### config.mk
export PLATFORM = ihp-sg13g2
export DESIGN_NAME = bram_fifo_flat
export DESIGN_NICKNAME = d
export VERILOG_FILES = /design/src/rtl/bram_fifo_pkg.sv /design/src/rtl/bram_fifo_if.sv /design/src/rtl/bram_fifo_fifo2_skid.sv /design/src/rtl/bram_fifo.sv /design/src/flat_wrapper.sv
export SDC_FILE = /design/constraint.sdc
export NUM_CORES = 1
export LEC_CHECK = 0
export ABC_AREA = 1
export BUFFER_PORTS_ARGS = -buffer_cell sg13g2_buf_2
export CORE_MARGIN = 20
export CORE_UTILIZATION = 40
export DETAILED_ROUTE_END_ITERATION = 12
export PLACE_DENSITY = 0.71
export RECOVER_POWER = 50
export REMOVE_ABC_BUFFERS = 1
export SYNTH_ARGS = -nofsm -noshare
export SYNTH_HDL_FRONTEND = slang
export SYNTH_SLANG_ARGS = --single-unit
### constraint.sdc
create_clock -name CLK -period 1.8 [get_ports CLK]
set_input_delay 0.09 -clock CLK [delete_from_list [all_inputs] [get_ports CLK]]
set_output_delay 0.09 -clock CLK [all_outputs]
set_load 0.03 [all_outputs]
### src/rtl/bram_fifo_pkg.sv
`default_nettype none
// ============================================================================
//  Module      : bram_fifo_pkg
//  Description : Shared constants, types and helpers for the block-RAM FIFO
//                controller and its output skid buffer.
//  Contents    : ptr_w()     - RAM address width for a given depth
//                OUT_DEPTH   - number of entries in the output buffer
//                out_occ_t   - output-buffer occupancy (0..OUT_DEPTH)
//  Revision    : 1.0 - initial release
// ============================================================================
package bram_fifo_pkg;

    localparam int OUT_DEPTH = 2;

    typedef logic [1:0] out_occ_t;

    function automatic int ptr_w(input int depth);
        return $clog2(depth);
    endfunction

endpackage
`default_nettype wire

### src/rtl/bram_fifo_if.sv
`default_nettype none
// ============================================================================
//  Module      : bram_fifo_if
//  Description : Queue-side (enq/deq/first/count) and RAM-side (write/read
//                method ports, registered read data) signals of bram_fifo.
//  Modports    : slave  - the FIFO controller
//                master - the surrounding pipeline plus the RAM
//  Revision    : 1.0 - initial release
// ============================================================================
interface bram_fifo_if
    import bram_fifo_pkg::*;
#(
    parameter int WIDTH = 4,
    parameter int DEPTH = 1024
);
    localparam int AW = ptr_w(DEPTH);
    localparam int CW = ptr_w(DEPTH + 2) + 1;

    logic             enq__ENA;
    logic [WIDTH-1:0] enq_v;
    logic             enq__RDY;
    logic             deq__ENA;
    logic             deq__RDY;
    logic [WIDTH-1:0] first;
    logic             first__RDY;
    logic [CW-1:0]    count;
    logic             mem_write__ENA;
    logic [AW-1:0]    mem_write_addr;
    logic [WIDTH-1:0] mem_write_data;
    logic             mem_read__ENA;
    logic [AW-1:0]    mem_read_addr;
    logic [WIDTH-1:0] mem_dataOut;

    modport slave (
        input  enq__ENA, enq_v, deq__ENA, mem_dataOut,
        output enq__RDY, deq__RDY, first, first__RDY, count,
               mem_write__ENA, mem_write_addr, mem_write_data,
               mem_read__ENA, mem_read_addr
    );

    modport master (
        output enq__ENA, enq_v, deq__ENA, mem_dataOut,
        input  enq__RDY, deq__RDY, first, first__RDY, count,
               mem_write__ENA, mem_write_addr, mem_write_data,
               mem_read__ENA, mem_read_addr
    );

endinterface
`default_nettype wire

### src/rtl/bram_fifo_fifo2_skid.sv
`default_nettype none
// ============================================================================
//  Module      : fifo2_skid
//  Description : Two-entry FIFO used as the output buffer behind a RAM with
//                one cycle of read latency. Push and pop may coincide at any
//                occupancy; the producer must never push into a full buffer
//                without popping in the same cycle.
//  Ports       : CLK, nRST      - clock, synchronous active-low reset
//                push_i/_data_i - write tail
//                pop_i          - remove head
//                head_o/_vld_o  - head element and its valid flag
//                occ_o          - entries held (0..2)
//  Revision    : 1.0 - initial release
// ============================================================================
module fifo2_skid
    import bram_fifo_pkg::*;
#(
    parameter int WIDTH = 4
)
(
    input  wire logic             CLK,
    input  wire logic             nRST,
    input  wire logic             push_i,
    input  wire logic [WIDTH-1:0] push_data_i,
    input  wire logic             pop_i,
    output logic [WIDTH-1:0]      head_o,
    output logic                  head_vld_o,
    output out_occ_t              occ_o
);
    typedef struct packed {
        logic             valid;
        logic [WIDTH-1:0] data;
    } entry_t;

    // slot0 is always the head; slot1 is only valid when slot0 is valid.
    entry_t slot0_q, slot0_d;
    entry_t slot1_q, slot1_d;

    always_comb begin
        slot0_d = slot0_q;
        slot1_d = slot1_q;
        if (pop_i) begin
            slot0_d = slot1_q;
            slot1_d = '0;
        end
        if (push_i) begin
            if (!slot0_d.valid) begin
                slot0_d = '{valid: 1'b1, data: push_data_i};
            end else begin
                slot1_d = '{valid: 1'b1, data: push_data_i};
            end
        end
    end

    always_ff @(posedge CLK) begin
        if (!nRST) begin
            slot0_q <= '0;
            slot1_q <= '0;
        end else begin
            slot0_q <= slot0_d;
            slot1_q <= slot1_d;
        end
    end

    assign head_o     = slot0_q.data;
    assign head_vld_o = slot0_q.valid;
    assign occ_o      = out_occ_t'({1'b0, slot0_q.valid}) + out_occ_t'({1'b0, slot1_q.valid});

    a_no_overflow: assert property (@(posedge CLK) disable iff (!nRST)
        !(push_i && !pop_i && (occ_o == out_occ_t'(OUT_DEPTH))));

endmodule
`default_nettype wire

### src/rtl/bram_fifo.sv
`default_nettype none
// ============================================================================
//  Module      : bram_fifo
//  Description : FIFO controller that stores elements in an external block
//                RAM (1 write port, 1 registered read port) and hides the
//                read latency with a 2-entry output buffer, so enq and deq can
//                both fire every cycle. Capacity is DEPTH + 2.
//  Ports       : CLK  - clock
//                nRST - synchronous active-low reset
//                bus  - queue interface (enq/deq/first/count) and RAM method
//                       ports (mem_write, mem_read, mem_dataOut)
//  Revision    : 1.0 - initial release
// ============================================================================
module bram_fifo
    import bram_fifo_pkg::*;
#(
    parameter int WIDTH = 4,
    parameter int DEPTH = 1024
)
(
    input  wire logic  CLK,
    input  wire logic  nRST,
    bram_fifo_if.slave bus
);
    localparam int AW  = ptr_w(DEPTH);
    localparam int MCW = AW + 1;
    localparam int CW  = ptr_w(DEPTH + 2) + 1;

    logic [AW-1:0]  wptr_q, wptr_d;
    logic [AW-1:0]  rptr_q, rptr_d;
    logic [MCW-1:0] mem_count_q, mem_count_d;
    logic [CW-1:0]  count_q, count_d;
    logic           inflight_q;
    logic           init_done_q;

    logic           enq_rdy;
    logic           enq_fire;
    logic           deq_fire;
    logic           read_issue;
    logic [2:0]     pending;
    out_occ_t       out_occ;
    logic           head_vld;
    logic [WIDTH-1:0] head;

    // The RAM ignores writes in the first cycle after reset release, so
    // pushes stay blocked until one clean edge has passed.
    assign enq_rdy  = init_done_q && (mem_count_q < MCW'(DEPTH));
    assign enq_fire = bus.enq__ENA && enq_rdy;
    assign deq_fire = bus.deq__ENA && head_vld;

    // Elements that will sit in the output buffer after this edge. A read is
    // only issued when its data is guaranteed a free slot on capture.
    assign pending    = {1'b0, out_occ} + {2'b00, inflight_q} - {2'b00, deq_fire};
    assign read_issue = (mem_count_q != '0) && (pending < 3'd2);

    always_comb begin
        wptr_d      = wptr_q + AW'(enq_fire);
        rptr_d      = rptr_q + AW'(read_issue);
        mem_count_d = mem_count_q + MCW'(enq_fire) - MCW'(read_issue);
        count_d     = count_q + CW'(enq_fire) - CW'(deq_fire);
    end

    always_ff @(posedge CLK) begin
        if (!nRST) begin
            wptr_q      <= '0;
            rptr_q      <= '0;
            mem_count_q <= '0;
            count_q     <= '0;
            inflight_q  <= 1'b0;
            init_done_q <= 1'b0;
        end else begin
            wptr_q      <= wptr_d;
            rptr_q      <= rptr_d;
            mem_count_q <= mem_count_d;
            count_q     <= count_d;
            inflight_q  <= read_issue;
            init_done_q <= 1'b1;
        end
    end

    fifo2_skid #(
        .WIDTH (WIDTH)
    ) u_out_buf (
        .CLK         (CLK),
        .nRST        (nRST),
        .push_i      (inflight_q),
        .push_data_i (bus.mem_dataOut),
        .pop_i       (deq_fire),
        .head_o      (head),
        .head_vld_o  (head_vld),
        .occ_o       (out_occ)
    );

    assign bus.enq__RDY       = enq_rdy;
    assign bus.deq__RDY       = head_vld;
    assign bus.first          = head;
    assign bus.first__RDY     = head_vld;
    assign bus.count          = count_q;
    assign bus.mem_write__ENA = enq_fire;
    assign bus.mem_write_addr = wptr_q;
    assign bus.mem_write_data = bus.enq_v;
    assign bus.mem_read__ENA  = read_issue;
    assign bus.mem_read_addr  = rptr_q;

    a_deq_when_empty: assert property (@(posedge CLK) disable iff (!nRST)
        !(bus.deq__ENA && !head_vld));

endmodule
`default_nettype wire

### src/flat_wrapper.sv
// flat-port wrapper written by rule: the top's interface ports become plain ports
module bram_fifo_flat import bram_fifo_pkg::*;
#(
    parameter int WIDTH = 4,
    parameter int DEPTH = 1024
)
  (CLK, nRST, bus_enq__ENA, bus_enq_v, bus_deq__ENA, bus_mem_dataOut, bus_enq__RDY, bus_deq__RDY, bus_first, bus_first__RDY, bus_count, bus_mem_write__ENA, bus_mem_write_addr, bus_mem_write_data, bus_mem_read__ENA, bus_mem_read_addr);
  bram_fifo_if #(.WIDTH(WIDTH), .DEPTH(DEPTH)) bus_i ();
  input  wire logic CLK;
  input  wire logic nRST;
  input wire logic [$bits(bus_i.enq__ENA)-1:0] bus_enq__ENA;
  input wire logic [$bits(bus_i.enq_v)-1:0] bus_enq_v;
  input wire logic [$bits(bus_i.deq__ENA)-1:0] bus_deq__ENA;
  input wire logic [$bits(bus_i.mem_dataOut)-1:0] bus_mem_dataOut;
  output wire logic [$bits(bus_i.enq__RDY)-1:0] bus_enq__RDY;
  output wire logic [$bits(bus_i.deq__RDY)-1:0] bus_deq__RDY;
  output wire logic [$bits(bus_i.first)-1:0] bus_first;
  output wire logic [$bits(bus_i.first__RDY)-1:0] bus_first__RDY;
  output wire logic [$bits(bus_i.count)-1:0] bus_count;
  output wire logic [$bits(bus_i.mem_write__ENA)-1:0] bus_mem_write__ENA;
  output wire logic [$bits(bus_i.mem_write_addr)-1:0] bus_mem_write_addr;
  output wire logic [$bits(bus_i.mem_write_data)-1:0] bus_mem_write_data;
  output wire logic [$bits(bus_i.mem_read__ENA)-1:0] bus_mem_read__ENA;
  output wire logic [$bits(bus_i.mem_read_addr)-1:0] bus_mem_read_addr;
  assign bus_i.enq__ENA = bus_enq__ENA;
  assign bus_i.enq_v = bus_enq_v;
  assign bus_i.deq__ENA = bus_deq__ENA;
  assign bus_i.mem_dataOut = bus_mem_dataOut;
  assign bus_enq__RDY = bus_i.enq__RDY;
  assign bus_deq__RDY = bus_i.deq__RDY;
  assign bus_first = bus_i.first;
  assign bus_first__RDY = bus_i.first__RDY;
  assign bus_count = bus_i.count;
  assign bus_mem_write__ENA = bus_i.mem_write__ENA;
  assign bus_mem_write_addr = bus_i.mem_write_addr;
  assign bus_mem_write_data = bus_i.mem_write_data;
  assign bus_mem_read__ENA = bus_i.mem_read__ENA;
  assign bus_mem_read_addr = bus_i.mem_read_addr;
  bram_fifo #(.WIDTH(WIDTH), .DEPTH(DEPTH)) u_core (.CLK(CLK), .nRST(nRST), .bus(bus_i));
endmodule
Word-level counts from Yosys, hierarchy flattened --
Cells that the tools add are included.
Word-level totals: output and inout bits 45, word-level logic and storage cells 33, register bits 55, bits of input ports 12
Cells by class: reduce and logical (&&, ||, !) cells 5, mux-type cells 7, add/sub/neg operators 9, order comparisons 2
Operators by type and width (count):
- 5-bit two-way mux | 5
- 10-bit by 1-bit adder with 10-bit output | 2
- 12-bit by 1-bit adder with 12-bit output | 1
- 12-bit by 1-bit subtractor with 12-bit output | 1
- 11-bit by 1-bit adder with 11-bit output | 1
- 11-bit less-than comparator (second input constant) | 1
- 11-bit nonzero test | 1
- 11-bit by 1-bit subtractor with 11-bit output | 1
- 1-bit logical AND | 4
- 4-bit two-way mux | 1
- 2-bit by 1-bit adder with 3-bit output | 1
- 3-bit by 2-bit less-than comparator with 1-bit output (second input constant) | 1
- 3-bit by 1-bit subtractor with 3-bit output | 1
- 1-bit by 1-bit adder with 2-bit output | 1
- 1-bit two-way mux | 1

Logic depth before layout (Yosys ltp) --
Gate-level depths: netlist (run 1).
depth after elaboration 6, depth in mapped cells 21, gate-level depth less buffers 21

Modules after synthesis --
A second synthesis (run 1) with hierarchy kept.
Unflattened totals: cells, all modules 419, area total of the unflattened synthesis 5756.9 µm²
By module, submodules not included:
- bram_fifo | instances 1, sequential area each 2204.5 µm², area an instance 4764.6 µm², cells an instance 350
- fifo2_skid | instances 1, sequential area each 489.9 µm², area an instance 992.3 µm², cells an instance 69

Least setup slack after synthesis (run 1) --
Ideal clock, no wire load.
path type register -> register, start register u_core.init_done_q, end register u_core.wptr_q[9] (netlist: u_core.bus.mem_write_addr[9]), data arrival time 1.429 ns, path slack 0.241 ns, cell stages (with the launch flop) 22, buffers on the path 0, data required time 1.670 ns, cell sequence dfrbpq_1 > nor2b_2 > nand2_2 > inv_4 > nand2_2 > inv_2 > nand2_2 > inv_2 > nand2_2 > inv_2 > nand2_1 > inv_1 > nand2_1 > inv_1 > nand2_1 > inv_2 > nand2_2 > inv_2 > nand2_2 > nor2b_2 > nor2_1 > nor3_1
On the way: cells in the longest elaborated chain, start to end 3
RTL lines:
- start, declared | RTL line bram_fifo.sv:34 | logic init_done_q;
- start signal, assigned | RTL line bram_fifo.sv:70 | init_done_q <= 1'b0;
- start signal, assigned | RTL line bram_fifo.sv:77 | init_done_q <= 1'b1;
- 1-bit logical AND | RTL line bram_fifo.sv:47 | assign enq_rdy = init_done_q && (mem_count_q < MCW'(DEPTH));
- via bus_enq__RDY | RTL line flat_wrapper.sv:15 | output wire logic [$bits(bus_i.enq__RDY)-1:0] bus_enq__RDY;
- 1-bit logical AND | RTL line bram_fifo.sv:48 | assign enq_fire = bus.enq__ENA && enq_rdy;
- via bus_mem_write__ENA | RTL line flat_wrapper.sv:20 | output wire logic [$bits(bus_i.mem_write__ENA)-1:0] bus_mem_write__ENA;
- 10-bit by 1-bit adder with 10-bit output | RTL line bram_fifo.sv:57 | wptr_d = wptr_q + AW'(enq_fire);
- end signal, assigned | RTL line bram_fifo.sv:72 | wptr_q <= wptr_d;
- end, declared | RTL line bram_fifo.sv:29 | logic [AW-1:0] wptr_q, wptr_d;
The timed path passes the listed nets, and every way through them passes these cells. A chain may end at the register's enable or synchronous reset.

Final worst setup path (run 1) --
start register u_core.u_out_buf.slot0_q, in the netlist u_core.u_out_buf.head_vld_o, end register u_core.count_q[11] (netlist: u_core.bus.count[11])
On the way: cells in the longest elaborated chain, start to end 2
RTL lines:
- start, declared | RTL line bram_fifo_fifo2_skid.sv:36 | entry_t slot0_q, slot0_d;
- start signal, assigned | RTL line bram_fifo_fifo2_skid.sv:60 | slot0_q <= slot0_d;
- 1-bit logical AND | RTL line bram_fifo.sv:49 | assign deq_fire = bus.deq__ENA && head_vld;
- 12-bit by 1-bit subtractor with 12-bit output | RTL line bram_fifo.sv:60 | count_d = count_q + CW'(enq_fire) - CW'(deq_fire);
- end signal, assigned | RTL line bram_fifo.sv:75 | count_q <= count_d;
- end, declared | RTL line bram_fifo.sv:32 | logic [CW-1:0] count_q, count_d;
No other way between the ends.

==> results.yml, run 1 <==
die:
  die_w_um: 158
  die_h_um: 158
  std_cell_rows: 30
  top_level_ports: 57
  initial_utilization_pct: 41.8
  coreArea_sq_mm: 0.0134
  dieArea_sq_mm: 0.0250
  num_tap_cells: 0
grt:
  gr-total-overflow: 0
  first_pass_grt_wire_length_mm: 15.5
  grt_antenna_before_repair: 0
  track_usage_pct: 5.44
  grt_max_degree: 9
  number_of_global_route_vias_before_repair: 2691
placed_design:
  placement.cell_area_sq_mm: 0.00639
  port-buffer-count: 48
  gp_routability_congestion: 0.521
  dp_hpwl_mm: 7.90
worst_hold_path:
  min-delay-path-class: "input pin to flip-flop"
  min_from: "bus_mem_dataOut[3]"
  hold-path-cell-count: 3
  min_delay_worst_endpoint: "u_core.u_out_buf.head_o[3]"
yosys:
  synthesis.instances: 396
  post_synthesis_area_per_instance_sq_um: 14.1
  synth_seq_cells: 55
  post_synth_mux_area_share_pct: 0
  post_synth_instance_area_sq_mm: 0.00559
  synth_compound_area_share_pct: 8.24
  synth_seq_area_share_pct: 48.2
  synth.distinct_cells: 25
  yosysWarnings: 1
  synth_comb_area_leader: "simple AND/OR/NAND/NOR gates"
  synthXorXnorAreaFrac_pct: 5.19
  post_synth_and_or_nand_nor_area_fraction_pct: 30.7
clock_tree:
  clockRootBuffer: "sg13g2_buf_4"
  worst_skew_pair_later_pin_latency_ns: 0.24
  cts.htree.levels: 3
  cts_buffers: 9
  cts.sink_count: 55
  tritoncts: "done"
  clkTransAtPathRegs_ns: 0.05
  clock_tree.buffer_depth: 2
power_and_ir_drop:
  p_leak_nw: 444
  p_total_mw: 4.20
  cellPowerDensity_mw_per_mm2: 647
  max-vdd-ir-drop_v: 0.00649
drt:
  drc_violation_count_after_routing: 0
  vias: 2649
  route.final.wire_length_mm: 9.77
  vias_per_cell: 5.20
  detail_route.iter0.violations: 105
  drtAntennaViolNets: 0
  post_drt_wl_per_cell_um: 19.2
  detail_route.first_pass.iterations: 4
finish:
  layout.nets: 522
  layout_common_cells: "sg13g2_nor2_1, sg13g2_tiehi, sg13g2_dfrbpq_1"
  insertedDiodeCount: 0
  fill_cells: 852
  finished_layout_cell_area_sq_mm: 0.00650
  syn2layout_area_growth_pct: 16.2
  drive_gt1_share_pct: 11.0
critical_path:
  regToRegEndpoint: "u_core.bus.count[11]"
  critical_path.max_fanout: 6
  critPathArrivalTime_ns: 1.75
  end_kind: "flip-flop"
  r2r_start: "u_core.u_out_buf.head_vld_o"
  timing.reg2reg.worst_path_depth: 14
  required_ns: 1.92
  critPathLaunchType: "flip-flop"
  setup.worst_path.class: "flip-flop to flip-flop"
  ff2ff_setup_slack_ns: 0.17
  critPathLaunch: "u_core.u_out_buf.head_vld_o"
status:
  status: "finished, final reports clean"
timing:
  post_route_fraction_of_the_period_consumed_by_the_critical_path_pct: 90.7
  period_needed_ns: 1.63
  fin_skew_ns: 0.00475
  drv_fanout: 0
  max-slew-margin-rel_pct: 91.8
  setup_violations: 0
  final_hold_viol_count: 0
  worst_pin_slew_ns: 0.205
  final_max_slew_viol_count: 0
  fmax_ghz: 0.612
run:
  maxCapViolCount: 0
[worst max-delay path by stage]
stage                                 to  slack [ns]  cells past startpoint
global placement     u_core.bus.count[9]        0.20                     15
detailed placement   u_core.bus.count[9]        0.09                     14
finish              u_core.bus.count[11]        0.17                     14
global route        u_core.bus.count[11]       -0.02                     14
floorplan            u_core.bus.count[9]       -0.05                     15
CTS                  u_core.bus.count[9]        0.08                     14
[stage by stage]
stage	utilization [%]	hold WS (ns)	setup TNS, ns	instances	setup WS (ns)
6_report	48.5	0.0456	0	509	0.167
5_1_grt	48.5	0.0221	-0.0313	509	-0.0210
4_1_cts	48.8	0.0309	0	505	0.0785
3_5_place_dp	47.7	0.180	0	495	0.0947
3_3_place_gp	47.7	0.180	0	495	0.198
2_1_floorplan	-	0.122	-0.131	438	-0.0482
[power breakdown]
| part | internal [mW] | switching (mW) | total (mW) |
|---|---|---|---|
| Sequential | 1.99 | 0.166 | 2.15 |
| Combinational | 0.591 | 1.01 | 1.60 |
| Clock | 0.186 | 0.261 | 0.448 |
| Total | 2.77 | 1.44 | 4.20 |
[state kept, by name, indices dropped and copies added (netlist names)]
name	count
u_core.u_out_buf.slot1_q	5
u_core.inflight_q	1
u_core.init_done_q	1
u_core.bus.mem_write_addr	10
u_core.u_out_buf.head_vld_o	1
u_core.mem_count_q	11
u_core.bus.count	12
u_core.bus.mem_read_addr	10
u_core.u_out_buf.head_o	4
[routing by layer]
layer   vias to the layer above  GRT usage, %  wire [um]
Metal1                     1464             -          -
Metal5                        -             0          0
Metal4                        0             0        187
Metal3                       53          8.70       4280
Metal2                     1132          13.6       5300
[cell usage after synthesis]
master | number | area share [%]
sg13g2_o21ai_1 | 25 | 4.1
sg13g2_nand3_1 | 12 | 1.9
sg13g2_buf_1 | 10 | 1.3
sg13g2_nor2_2 | 2 | 0.39
sg13g2_xnor2_1 | 6 | 1.6
sg13g2_nand4_1 | 5 | 0.97
sg13g2_dfrbpq_1 | 55 | 48
sg13g2_and2_1 | 10 | 1.6
sg13g2_nor2b_1 | 13 | 2.1
sg13g2_tiehi | 1 | 0.13
sg13g2_buf_4 | 1 | 0.26
sg13g2_xor2_1 | 14 | 3.6
sg13g2_nand2_1 | 48 | 6.2
sg13g2_nor2_1 | 55 | 7.1
sg13g2_a21oi_1 | 21 | 3.4
sg13g2_inv_1 | 47 | 4.6
sg13g2_nor3_1 | 34 | 5.5
sg13g2_a21oi_2 | 3 | 0.78
sg13g2_and3_1 | 2 | 0.45
sg13g2_inv_4 | 1 | 0.19
sg13g2_inv_2 | 8 | 1.0
sg13g2_buf_2 | 1 | 0.16
sg13g2_nand2b_1 | 3 | 0.49
sg13g2_nand2_2 | 13 | 2.5
sg13g2_nor2b_2 | 6 | 1.4
[cells by family (layout without fill, tap and decap cells)]
logic type | after synthesis | after routing
XOR/XNOR | 20 | 20
flip-flops | 55 | 55
other | 1 | 55
AO/OA/AOI/OAI | 49 | 49
AND/OR/NAND/NOR | 203 | 203
buffers and inverters | 68 | 127
[cell type report]
class	instances	area (sq um)	share of cell area (%)
Timing Repair Buffer	61	461	7.09
Inverter	56	327	5.03
Multi-Input combinational cell	272	2480	38.1
Sequential cell	55	2700	41.5
Tie cell	55	399	6.14
Clock inverter	1	5.44	0.0838
Clock buffer	9	131	2.01
[critical path, stage by stage (launching register included)]
cell	delay (ns)
sg13g2_dfrbpq_2	0.23
sg13g2_nand2_1	0.09
sg13g2_xnor2_1	0.13
sg13g2_nor2_2	0.09
sg13g2_nand2_2	0.08
sg13g2_o21ai_1	0.17
sg13g2_nand2_2	0.08
sg13g2_nor2_2	0.07
sg13g2_inv_2	0.04
sg13g2_o21ai_1	0.10
sg13g2_buf_2	0.11
sg13g2_nand4_1	0.14
sg13g2_nand3_1	0.07
sg13g2_nand2_1	0.06
sg13g2_nor2_1	0.06
[timing repair]
action                     4_1_cts  5_1_grt
gates resized for setup          0        4
setup endpoints to repair        0        7
hold buffers                     0        0
setup buffers                    0        4
(Power assumes the default switching activity.)
==> run 2: changes to the inputs <==
--- a/config.mk
+++ b/config.mk
@@ -12,7 +12,6 @@
 export DETAILED_ROUTE_END_ITERATION = 12
 export PLACE_DENSITY = 0.71
 export RECOVER_POWER = 50
-export REMOVE_ABC_BUFFERS = 1
 export SYNTH_ARGS = -nofsm -noshare
 export SYNTH_HDL_FRONTEND = slang
 export SYNTH_SLANG_ARGS = --single-unit
==> run 2 against run 1 <==
Core utilization down 0.20 points. Final area down 0.42%. Routed wire length down 5.5%. Clock-buffer cell count unchanged. Critical endpoint is now u_core.mem_count_q[6]. Highest routed layer unchanged. Total power down 0.76%. Critical path type unchanged.
==> results.yml, run 2 (synthesized netlist as in run 1, its figures left out) <==
status:
  status: "finished, final reports clean"
placed_design:
  port-buffer-count: 48
  gp_routability_congestion: 0.503
  preCtsSetupSlack_ns: 0.156
  placement.cell_area_sq_mm: 0.00640
  dp_hpwl_mm: 7.50
clock_tree:
  cts.sink_count: 55
  tritoncts: "done"
  clockRootBuffer: "sg13g2_buf_4"
  worst_skew_pair_later_pin_latency_ns: 0.24
  cts.htree.levels: 3
  cts_buffers: 9
  clock_tree.buffer_depth: 2
  clkTransAtPathRegs_ns: 0.05
finish:
  insertedDiodeCount: 0
  syn2layout_area_growth_pct: 15.7
  largest_reg_flops: 12
  layout.nets: 520
  finished_layout_cell_area_sq_mm: 0.00647
  layout_common_cells: "sg13g2_nor2_1, sg13g2_dfrbpq_1, sg13g2_tiehi"
  finish.utilization_pct: 48.3
  drive_gt1_share_pct: 10.1
timing:
  final_hold_viol_count: 0
  rsz0062_at_grt: "no"
  final_max_slew_viol_count: 0
  worst_slack_ns: 0.157
  period_needed_ns: 1.64
  setup_total_negative_slack_ns: 0
  setup_violations: 0
  post_route_fraction_of_the_period_consumed_by_the_critical_path_pct: 91.3
  max-slew-margin-rel_pct: 91.4
  fmax_ghz: 0.608
  fin_skew_ns: 0.00550
  drv_fanout: 0
  timing.hold.ws_ns: 0.0490
  worst_pin_slew_ns: 0.215
die:
  std_cell_rows: 30
  die_w_um: 158
  initial_utilization_pct: 41.8
  die_h_um: 158
  coreArea_sq_mm: 0.0134
  dieArea_sq_mm: 0.0250
  top_level_ports: 57
  num_tap_cells: 0
grt:
  number_of_global_route_vias_before_repair: 2606
  first_pass_grt_wire_length_mm: 14.9
  gr-total-overflow: 0
  track_usage_pct: 5.19
  grt_antenna_before_repair: 0
  grt_max_degree: 9
power_and_ir_drop:
  p_leak_nw: 448
  max-vdd-ir-drop_v: 0.00780
  cellPowerDensity_mw_per_mm2: 645
drt:
  detail_route.first_pass.iterations: 4
  route.final.wire_length_mm: 9.23
  vias_per_cell: 5.20
  drc_violation_count_after_routing: 0
  detail_route.iter0.violations: 105
  post_drt_wl_per_cell_um: 18.2
  vias: 2638
  drtAntennaViolNets: 0
critical_path:
  required_ns: 1.91
  setup.worst_path.class: "flip-flop to flip-flop"
  end_kind: "flip-flop"
  critPathLaunchType: "flip-flop"
  critPathArrivalTime_ns: 1.76
  critical_path.max_fanout: 5
worst_hold_path:
  min-delay-path-class: "input pin to flip-flop"
run:
  maxCapViolCount: 0
[run 2: cell count changes in the layout (fill, tap and decap cells not counted)]
cell,change
sg13g2_inv_1,+1
sg13g2_inv_2,-1
sg13g2_nand2_2,-2
sg13g2_dfrbpq_2,-1
sg13g2_buf_1,-1
sg13g2_dfrbpq_1,+1
sg13g2_buf_2,-1
sg13g2_nand2_1,+2
[run 2: worst paths after layout]
kind                                       startpoint                          to  slack [ns]  cells past startpoint
worst max-delay path            u_core.mem_count_q[2]       u_core.mem_count_q[6]        0.16                     15
worst min-delay path               bus_mem_dataOut[1]  u_core.u_out_buf.head_o[1]        0.05                      3
worst max register to register  u_core.mem_count_q[2]       u_core.mem_count_q[6]        0.16                     15
worst min register to register   u_core.bus.count[11]        u_core.bus.count[11]        0.31                      2
[run 2: per-layer routing]
layer,vias up,wire [um],track usage (%)
Metal1,1461,-,-
Metal2,1130,4660,12.4
Metal3,47,4370,8.75
Metal4,0,198,0.0185
Metal5,-,0,0
[run 2: repair_timing]
item,in CTS,in global routing
resized for setup,0,0
hold buffers,0,0
setup buffers,0,1
hold endpoints to repair,0,0
setup endpoints to repair,0,2
[run 2: critical path, stage by stage, from the launching register on]
cell             delay, ns
sg13g2_dfrbpq_1       0.22
sg13g2_nor2_1         0.11
sg13g2_nand2_1        0.08
sg13g2_nor2_1         0.07
sg13g2_nand2_1        0.12
sg13g2_nand2_2        0.08
sg13g2_nand2_1        0.08
sg13g2_a21oi_2        0.10
sg13g2_nand2_2        0.07
sg13g2_nand2_1        0.07
sg13g2_nand3_1        0.08
sg13g2_nand2_1        0.10
sg13g2_nand3_1        0.09
sg13g2_nand2_1        0.08
sg13g2_xnor2_1        0.11
sg13g2_nor2_1         0.05
[run 2: area by class of cell]
type / count / area [sq um]
fillers: 844 / 6920
flip-flops and latches: 55 / 2690
multi-input cells: 272 / 2470
repair buffers: 59 / 445
tie cells: 55 / 399
inverters: 56 / 325
clock buffers: 9 / 131
clock inverters: 1 / 5.44
[run 2: where the power goes]
group	internal (mW)	total, mW	switching (mW)
registers	1.99	2.15	0.162
clock network	0.186	0.437	0.250
logic	0.581	1.58	1.00
total	2.76	4.17	1.41
[run 2: stage by stage]
step,std cells,total power [mW]
after floorplan,450,3.39
after global placement,496,3.71
after detailed placement,496,3.76
after CTS,506,4.21
after global routing,507,4.44
final,507,4.17
==> run 3: changes to the inputs <==
--- a/config.mk
+++ b/config.mk
@@ -7,11 +7,12 @@
 export LEC_CHECK = 0
 export ABC_AREA = 1
 export BUFFER_PORTS_ARGS = -buffer_cell sg13g2_buf_2
-export CORE_MARGIN = 20
 export CORE_UTILIZATION = 40
 export DETAILED_ROUTE_END_ITERATION = 12
+export GPL_TIMING_DRIVEN = 0
 export PLACE_DENSITY = 0.71
 export RECOVER_POWER = 50
+export REMOVE_ABC_BUFFERS = 1
 export SYNTH_ARGS = -nofsm -noshare
 export SYNTH_HDL_FRONTEND = slang
 export SYNTH_SLANG_ARGS = --single-unit
==> run 3 against run 2 <==
Die area fell by 6.2%. Sequential cell count did not move. Clock skew rose by 0.0011 ns. Cell count rose by 1.8%. Combinational power barely moved. Routed wire length rose by 2.7%. Critical path type unchanged. Highest routed layer unchanged.
==> results.yml, run 3 (synthesized netlist as in run 1, its figures left out) <==
status:
  status: "finished, final reports clean"
grt:
  grt_max_degree: 9
  number_of_global_route_vias_before_repair: 2621
  grt_antenna_before_repair: 0
  track_usage_pct: 5.67
  first_pass_grt_wire_length_mm: 15.5
  gr-total-overflow: 0
die:
  coreArea_sq_mm: 0.0133
  die_w_um: 153
  num_tap_cells: 0
  top_level_ports: 57
  die_h_um: 153
  dieArea_sq_mm: 0.0235
  initial_utilization_pct: 41.9
  std_cell_rows: 30
placed_design:
  preCtsSetupSlack_ns: 0.0321
  dp_hpwl_mm: 7.46
  gp_routability_congestion: 0.529
  port-buffer-count: 48
clock_tree:
  clkTransAtPathRegs_ns: 0.05
  cts.sink_count: 55
  clockRootBuffer: "sg13g2_buf_4"
  tritoncts: "done"
  cts.htree.levels: 3
  clock_tree.buffer_depth: 2
  cts_buffers: 9
  worst_skew_pair_later_pin_latency_ns: 0.24
power_and_ir_drop:
  power.switching_mw: 1.43
  max-vdd-ir-drop_v: 0.0114
  p_leak_nw: 436
  cellInternalPower_mw: 2.77
  switching_share_pct: 34.0
  cellPowerDensity_mw_per_mm2: 637
  pwr-share-seq_pct: 51.3
  comb_power_share_pct: 37.9
  clock_power_share_pct: 10.8
  p_total_mw: 4.20
worst_hold_path:
  min-delay-path-class: "input pin to flip-flop"
finish:
  syn2layout_area_growth_pct: 17.8
  largest_reg_flops: 12
  mostFrequentLayoutCell: "sg13g2_tiehi"
  insertedDiodeCount: 0
  layout.nets: 529
  drive_gt1_share_pct: 13.0
  fill_cells: 850
  finish.utilization_pct: 49.4
  layout_common_cells: "sg13g2_tiehi, sg13g2_nor2_1, sg13g2_dfrbpq_1"
timing:
  final_max_slew_viol_count: 0
  max-slew-margin-rel_pct: 91.6
  setup_violations: 0
  post_route_fraction_of_the_period_consumed_by_the_critical_path_pct: 93.8
  worst_pin_slew_ns: 0.212
  fin_skew_ns: 0.00665
  worst_slack_ns: 0.111
  drv_fanout: 0
  period_needed_ns: 1.69
  rsz0062_at_grt: "yes"
  final_hold_viol_count: 0
  fmax_ghz: 0.592
critical_path:
  regToRegEndpoint: "u_core.bus.count[11]"
  setup.worst_path.class: "flip-flop to flip-flop"
  critPathArrivalTime_ns: 1.82
  critPathLaunchType: "flip-flop"
  cp_cell_sequence: "nand2_1, buf_4, xnor2_1, nor2_2, nand2_2, o21ai_1, nand2_2, nor2_2, inv_2, o21ai_1, buf_1, nand3_1, nand2b_1, nand3_1, nand2_1, nor2_1"
  critPathLaunch: "u_core.u_out_buf.head_vld_o"
  cpMaxStageDelayCell: "sg13g2_dfrbpq_2"
  worst_setup_path_endpoint: "u_core.bus.count[11]"
  timing.reg2reg.worst_path_depth: 16
  max_stage_delay_ns: 0.22
  critical_path.max_fanout: 6
  r2r_start: "u_core.u_out_buf.head_vld_o"
  ff2ff_setup_slack_ns: 0.11
  required_ns: 1.94
  end_kind: "flip-flop"
drt:
  detail_route.iter0.violations: 149
  post_drt_wl_per_cell_um: 18.4
  vias_per_cell: 5.08
  detail_route.first_pass.iterations: 4
  drc_violation_count_after_routing: 0
  route.final.wire_length_mm: 9.47
  drtAntennaViolNets: 0
  vias: 2622
run:
  maxCapViolCount: 0
run 3: cell types whose count changed in the layout (fill, tap and decap cells not counted), moves of 2 or more:
cell	delta
sg13g2_buf_2	+6
sg13g2_nand2_1	-4
sg13g2_nand2_2	+4
sg13g2_dfrbpq_1	-2
sg13g2_dfrbpq_2	+2
run 3: how the worst min path moves through the flow:
stage	from	endpoint	slack, ns	cells after the start
3_3_place_gp	bus_enq_v[0]	bus_mem_write_data[0]	0.18	0
4_1_cts	nRST	u_core.bus.count[4]	0.004	3
5_1_grt	bus_mem_dataOut[2]	u_core.u_out_buf.slot1_q[2]	0.02	3
2_1_floorplan	nRST	u_core.init_done_q	0.12	0
6_report	bus_mem_dataOut[1]	u_core.u_out_buf.head_o[1]	0.04	3
3_5_place_dp	bus_enq_v[0]	bus_mem_write_data[0]	0.18	0
run 3: area by class of cell:
class | count | area [sq um] | area share [%]
Multi-Input combinational cell | 272 | 2490 | 37.8
Sequential cell | 55 | 2700 | 40.9
Tie cell | 55 | 399 | 6.06
Timing Repair Buffer | 68 | 537 | 8.15
Inverter | 56 | 327 | 4.96
Clock buffer | 9 | 131 | 1.98
Clock inverter | 1 | 5.44 | 0.0826
run 3: timing repair:
item | 4_1_cts | 5_1_grt
endpoints found under the hold margin | 0 | 1
hold buffers | 0 | 1
resized for setup | 0 | 11
endpoints found under the setup margin | 0 | 11
setup buffers | 0 | 9
run 3: power by group through the flow:
stage	combinational [mW]	clock [mW]	sequential (mW)
floorplan	1.11	0	2.26
global placement	1.51	0	2.17
detailed placement	1.56	0	2.18
CTS	1.57	0.472	2.16
global route	1.81	0.517	2.18
finish	1.59	0.451	2.16
run 3: critical path, delay by kind of cell (launching register included):
family | cells | cell delay (ns)
compound gates | 2 | 0.32
simple gates | 10 | 0.69
xor+xnor | 1 | 0.11
buf+inv | 3 | 0.25
flops | 1 | 0.22
run 3: routing by layer:
layer   GRT usage (%)  wire length, um  vias up
Metal5              0                0        -
Metal4              0              147        0
Metal3           9.10             4340       33
Metal2           14.2             4990     1112
Metal1              -                -     1477
run 3: stage by stage:
stage | cells | hold slack [ns] | area [sq um] | setup TNS (ns)
after floorplan | 438 | 0.122 | 5890 | -0.131
after CTS | 506 | 0.00417 | 6530 | 0
after detailed placement | 496 | 0.180 | 6400 | 0
final | 516 | 0.0374 | 6590 | 0
after global placement | 486 | 0.180 | 6330 | -0.157
after global routing | 516 | 0.0168 | 6590 | -0.0374
